[src/rtl/seg7_pkg.sv]
// Shared 7-segment definitions: segment bus type and the hex glyph table, bit order {g,f,e,d,c,b,a}.
package seg7_pkg;

    localparam int unsigned SEG_W = 7;
    localparam int unsigned NIB_W = 4;

    typedef logic [SEG_W-1:0] seg_t;

    localparam seg_t SEG_0     = 7'h3F;
    localparam seg_t SEG_1     = 7'h06;
    localparam seg_t SEG_2     = 7'h5B;
    localparam seg_t SEG_3     = 7'h4F;
    localparam seg_t SEG_4     = 7'h66;
    localparam seg_t SEG_5     = 7'h6D;
    localparam seg_t SEG_6     = 7'h7D;
    localparam seg_t SEG_7     = 7'h07;
    localparam seg_t SEG_8     = 7'h7F;
    localparam seg_t SEG_9     = 7'h6F;
    localparam seg_t SEG_A     = 7'h77;
    localparam seg_t SEG_B     = 7'h7C;
    localparam seg_t SEG_C     = 7'h39;
    localparam seg_t SEG_D     = 7'h5E;
    localparam seg_t SEG_E     = 7'h79;
    localparam seg_t SEG_F     = 7'h71;
    localparam seg_t SEG_BLANK = 7'h00;

endpackage

[src/rtl/hex_to_seg7.sv]
// Combinational hex nibble to 7-segment glyph decoder (logical 1 = segment lit).
module hex_to_seg7
    import seg7_pkg::*;
(
    input  logic [NIB_W-1:0] nibble,
    output logic [SEG_W-1:0] seg
);

    always_comb begin
        seg = SEG_BLANK;
        case (nibble)
            4'h0: seg = SEG_0;
            4'h1: seg = SEG_1;
            4'h2: seg = SEG_2;
            4'h3: seg = SEG_3;
            4'h4: seg = SEG_4;
            4'h5: seg = SEG_5;
            4'h6: seg = SEG_6;
            4'h7: seg = SEG_7;
            4'h8: seg = SEG_8;
            4'h9: seg = SEG_9;
            4'hA: seg = SEG_A;
            4'hB: seg = SEG_B;
            4'hC: seg = SEG_C;
            4'hD: seg = SEG_D;
            4'hE: seg = SEG_E;
            4'hF: seg = SEG_F;
            default: seg = SEG_BLANK;
        endcase
    end

endmodule

[src/rtl/seven_seg_scan_ctrl.sv]
// N-digit multiplexed 7-segment scanner with refresh divider, inter-digit blanking,
// selectable polarity and a one-entry load buffer applied only at frame boundaries.
module seven_seg_scan_ctrl
    import seg7_pkg::*;
#(
    parameter int unsigned N_DIGITS   = 4,
    parameter int unsigned TICK_DIV   = 100000,
    parameter int unsigned BLANK_CYC  = 16,
    parameter bit          ACTIVE_LOW = 1'b0
) (
    input  logic                  clk,
    input  logic                  rst,
    input  logic [4*N_DIGITS-1:0] value_in,
    input  logic [N_DIGITS-1:0]   dp_in,
    input  logic [N_DIGITS-1:0]   en_in,
    input  logic                  load_valid,
    output logic                  load_ready,
    output logic [N_DIGITS-1:0]   anode,
    output logic [SEG_W-1:0]      seg,
    output logic                  dp,
    output logic                  frame_done
);

    localparam int unsigned CNT_W = (TICK_DIV > 1) ? $clog2(TICK_DIV) : 1;
    localparam int unsigned IDX_W = (N_DIGITS > 1) ? $clog2(N_DIGITS) : 1;
    localparam int unsigned VAL_W = NIB_W * N_DIGITS;

    localparam logic [CNT_W-1:0] CNT_LAST  = CNT_W'(TICK_DIV - 1);
    localparam logic [IDX_W-1:0] IDX_LAST  = IDX_W'(N_DIGITS - 1);
    localparam logic [CNT_W-1:0] BLANK_END = CNT_W'(BLANK_CYC);

    logic [CNT_W-1:0]    cnt;
    logic [IDX_W-1:0]    idx;
    logic                slotWrap;
    logic                frameEnd;
    logic                accept;

    logic [VAL_W-1:0]    valPend;
    logic [N_DIGITS-1:0] dpPend;
    logic [N_DIGITS-1:0] enPend;
    logic [VAL_W-1:0]    valSh;
    logic [N_DIGITS-1:0] dpSh;
    logic [N_DIGITS-1:0] enSh;

    logic [NIB_W-1:0]    curNib;
    logic [SEG_W-1:0]    curSeg;
    logic [N_DIGITS-1:0] anodeNext;
    logic [SEG_W-1:0]    segNext;
    logic                dpNext;

    assign slotWrap = (cnt == CNT_LAST);
    assign frameEnd = slotWrap && (idx == IDX_LAST);
    assign accept   = load_valid && load_ready;

    // Refresh divider and digit index
    always_ff @(posedge clk or posedge rst) begin
        if (rst) begin
            cnt <= '0;
            idx <= '0;
        end else if (slotWrap) begin
            cnt <= '0;
            idx <= (idx == IDX_LAST) ? '0 : idx + IDX_W'(1);
        end else begin
            cnt <= cnt + CNT_W'(1);
        end
    end

    // One-entry pending buffer; load_ready doubles as its empty flag
    always_ff @(posedge clk or posedge rst) begin
        if (rst) begin
            valPend    <= '0;
            dpPend     <= '0;
            enPend     <= '0;
            valSh      <= '0;
            dpSh       <= '0;
            enSh       <= '0;
            load_ready <= 1'b1;
            frame_done <= 1'b0;
        end else begin
            frame_done <= frameEnd;
            if (frameEnd && !load_ready) begin
                valSh      <= valPend;
                dpSh       <= dpPend;
                enSh       <= enPend;
                load_ready <= 1'b1;
            end else if (accept) begin
                valPend    <= value_in;
                dpPend     <= dp_in;
                enPend     <= en_in;
                load_ready <= 1'b0;
            end
        end
    end

    assign curNib = valSh[{idx, 2'b00} +: NIB_W];

    hex_to_seg7 u_dec (
        .nibble (curNib),
        .seg    (curSeg)
    );

    // Logical (active-high) display state for the current cnt/idx
    always_comb begin
        anodeNext = '0;
        segNext   = SEG_BLANK;
        dpNext    = 1'b0;
        if (cnt >= BLANK_END) begin
            segNext = curSeg;
            dpNext  = dpSh[idx] & enSh[idx];
            if (enSh[idx]) begin
                anodeNext[idx] = 1'b1;
            end
        end
    end

    // Polarity stage, registered toward the pins
    always_ff @(posedge clk or posedge rst) begin
        if (rst) begin
            anode <= {N_DIGITS{ACTIVE_LOW}};
            seg   <= {SEG_W{ACTIVE_LOW}};
            dp    <= ACTIVE_LOW;
        end else begin
            anode <= anodeNext ^ {N_DIGITS{ACTIVE_LOW}};
            seg   <= segNext ^ {SEG_W{ACTIVE_LOW}};
            dp    <= dpNext ^ ACTIVE_LOW;
        end
    end

endmodule

[config.mk]
export PLATFORM = ihp-sg13g2
export DESIGN_NAME = seven_seg_scan_ctrl
export DESIGN_NICKNAME = d
export VERILOG_FILES = /design/src/rtl/seg7_pkg.sv /design/src/rtl/hex_to_seg7.sv /design/src/rtl/seven_seg_scan_ctrl.sv
export SDC_FILE = /design/constraint.sdc
export NUM_CORES = 1
export LEC_CHECK = 0
export ABC_AREA = 1
export BUFFER_PORTS_ARGS = -buffer_cell sg13g2_buf_2
export CAP_MARGIN = 20
export CORE_AREA = 20 20 128 131
export CTS_CLUSTER_SIZE = 7
export DETAILED_ROUTE_END_ITERATION = 7
export DIE_AREA = 0 0 148 151
export GPL_ROUTABILITY_DRIVEN = 0
export PLACE_DENSITY = 0.78
export SYNTH_ARGS = -nofsm -noshare
export SYNTH_HDL_FRONTEND = slang
export SYNTH_HIERARCHICAL = 1
export SYNTH_SLANG_ARGS = --single-unit
[constraint.sdc]
create_clock -name clk -period 5.05 [get_ports clk]
set_input_delay 1.2625 -clock clk [delete_from_list [all_inputs] [get_ports clk]]
set_output_delay 1.2625 -clock clk [all_outputs]
set_load 0.03 [all_outputs]
==> impl_metrics.tcl <==
set metrics [dict create \
    first_pass_iters 4 \
    layout.cell_area.non_filler_mm2 0.00723 \
    vias 2447 \
    core_area_mm2 0.0114 \
    yosys.area.top_type_share 0.630 \
    ys_seq_area_frac 0.630 \
    regToRegStartpoint "cnt[14]" \
    post_synth_instance_area_mm2 0.00629 \
    kind_of_start_point_of_the_critical_path "primary input" \
    syn_nets 375 \
    worstMarginPinSlew_ns 0.722 \
    cts_post_setup_buffers_inserted 0 \
    worstSkewPairLatency_ns 0.33 \
    antennaDiodeCount 0 \
    comb_power_share 0.013 \
    irDropWorstVdd_mv 3.94 \
    r2r-end "valSh[14]" \
    numCtsBuffers 17 \
    design.portCount 41 \
    port_buffers 40 \
    ctsRootBufferMaster "buf_4" \
    tritoncts_num_sinks 81 \
    hold_viol 0 \
    multi_input_comb_area_mm2 0.00197 \
    switching_share 0.139 \
    reg2reg_depth 10 \
    hold_sp "cnt[0]" \
    setup.worst_path.end "valPend[9]" \
    final_net_count 448 \
    pwr-share-clk 0.328 \
    path_common_cell "buf_1" \
    synth.area.top_cells "dfrbpq_1, nand2_1, nor2_1, o21ai_1, a21oi_1" \
    route.detailed.vias_per_inst 5.64 \
    ys.flop_type "dfrbpq_1" \
    cp_slowest_stage_delay_ns 0.18 \
    total_switching_power_w 0.000176 \
    worst_setup_hold_path_clk_slew_ns 0.03 \
    finalCritPeriodShare 0.402 \
    setup_repair_after_global_routing_missed_its_margin "no" \
    timing.final.setup_violations 0 \
    report.power.total_w 0.00126 \
    achievable-frequency_mhz 493 \
    cts_max_level 4 \
    post-synth-top-area-cell "dfrbpq_1" \
    gr-total-overflow 0 \
    final_layout_fill_cell_count 555 \
    detailedRoute.firstIterationViolations 142 \
    dieArea_mm2 0.0223 \
    cp_slowest_cell "buf_1" \
    power_density_mw_per_mm2 175 \
    cts_repair_resize_count 0 \
    p_int_w 0.00109 \
    fin_setup_tns_ns 0 \
    detail_route.drc_violations 0 \
    crit_path_start "load_valid" \
    worst_setup_path_end_kind "flip-flop" \
    run_status "finished, violations left" \
    initial_utilization 0.553 \
    static-leakage-power_nw 302 \
    grt_max_degree 17 \
    place.detailed.hpwl_um 7040 \
    grt_antenna_before_repair 0 \
    row_count 28 \
    worst_ep_arrival_time_ns 2.23 \
    utilization 0.635 \
    n_tap_cell 0 \
    synthesis.area_per_instance_um2 18.1 \
    cts_tree "done" \
    hold_buffers 0 \
    max_cap_violations 0 \
    grt_util_all_layers 0.0604 \
    share_seq_of_total_power 0.659 \
    worst_min_delay_path_class "reg -> reg" \
    netlist_instances 348 \
    wirelength_um 8990 \
    synthDistinctLibCells 27 \
    place.detailed.instances 402 \
    failing_checks "max-fanout violations" \
    cp_cell_sequence "buf_2 -> nand2_1 -> buf_1 -> buf_1 -> buf_1 -> buf_1 -> nor2_1 -> a21oi_1" \
    yosys_warnings 4 \
    chipWidth_um 148 \
    required_ns 5.25 \
    clock-skew-final_ns 0.00377 \
    slew_violations 0 \
    crit_path_max_fanout 8 \
    first_global_vias 2491 \
    fanout_violations 1 \
    seq_area_mm2 0.00397 \
    clockBufferDepth 2 \
    grt_pass1_wl_um 15000 \
    die-height_um 151 \
    placed_area_mm2 0.00676 \
    ff2ff_setup_slack_ns 3.27 \
    routed_wire_length_per_instance_um 20.7 \
    layout-area-overhead-vs-synth_pct 14.8 \
    ys_ff_latch 81 \
    final_cells 434 \
    maxSlewHeadroom 0.712 \
    drtAntennaViolNets 0 \
    timing_worst_setup_path_type "in -> reg" \
    final_layout_size_suffix_gt1_frac 0.175 \
    final_period_minus_worst_setup_slack_ns 2.03 \
]
==> layout by cell type (no fill, tap or decap), types with 6 or more instances in the layout <==
cell,synthesis,routed
a21oi_1,26,26
a22oi_1,11,11
buf_1,8,24
buf_2,2,40
buf_8,0,16
dfrbpq_1,81,81
inv_1,42,57
mux2_1,8,8
nand2_1,43,43
nand2_2,6,6
nand3_1,12,12
nor2_1,36,36
nor2b_1,13,13
o21ai_1,27,27
xnor2_1,7,7
==> critical path, delay by kind of cell <==
family	cells	cell delay (ns)
buffers and inverters	5	0.76
and+or+nand+nor	2	0.14
AOI/OAI and AO/OA	1	0.07
==> synth_stat cells, drive strengths merged, types with 8 or more instances <==
library cell  instances
a21oi                28
a22oi                11
buf                  10
dfrbpq               81
inv                  47
mux2                  8
nand2                49
nand3                12
nor2                 37
nor2b                14
o21ai                27
==> state kept, by name, summed over array words and instances, names as in the netlist, 4 cells and up <==
signal and cells:
anode 4, cnt 17, dpPend 4, dpSh 4, enPend 4, enSh 4
seg 7, valPend 16, valSh 16
==> how the worst min path moves through the flow <==
stage                     endpoint  slack [ns]  cells after the start
after global placement      cnt[1]        0.27                      1
final                       cnt[0]        0.28                      1
after detailed placement    cnt[1]        0.27                      1
after global routing       cnt[12]        0.30                      1
after floorplan             cnt[1]        0.26                      1
after CTS                   cnt[1]        0.29                      1
==> cells by family (layout without fill, tap and decap cells) <==
logic type,count (synthesis),count (layout),synth area share
and+or+nand+nor,126,126,0.167
DFF,81,81,0.630
AOI/OAI and AO/OA,68,68,0.104
buffers and inverters,57,143,0.0565
xor gates and xnor gates,8,8,0.0185
muxes,8,8,0.0231
==> layer usage <==
layer	wire (um)	vias to the layer above	GRT usage	share of wire
Metal5	0	-	0	0
Metal4	185	0	0.000429	0.021
Metal3	4020	40	0.0931	0.45
Metal2	4790	1055	0.157	0.53
Metal1	-	1352	-	-
==> power by group through the flow <==
stage	registers, W	clock network (W)	logic (W)
2_1_floorplan	0.000843	0	0.00000594
3_3_place_gp	0.000841	0	0.0000156
3_5_place_dp	0.000841	0	0.0000160
4_1_cts	0.000832	0.000422	0.0000161
5_1_grt	0.000832	0.000446	0.0000173
6_report	0.000832	0.000414	0.0000158
==> through the flow <==
stage / worst slack (ns) / hold slack, ns
3_5_place_dp: 2.69 / 0.275
2_1_floorplan: 2.18 / 0.258
6_report: 3.02 / 0.283
3_3_place_gp: 2.73 / 0.272
4_1_cts: 3.04 / 0.286
5_1_grt: 2.93 / 0.302
==> area by class of cell <==
class	instances	share of cell area
flip-flops and latches	81	0.549
multi-input cells	210	0.273
repair buffers	64	0.0743
clock buffers	17	0.0542
inverters	47	0.0387
clock inverters	15	0.0113
(Power assumes the default switching activity.)
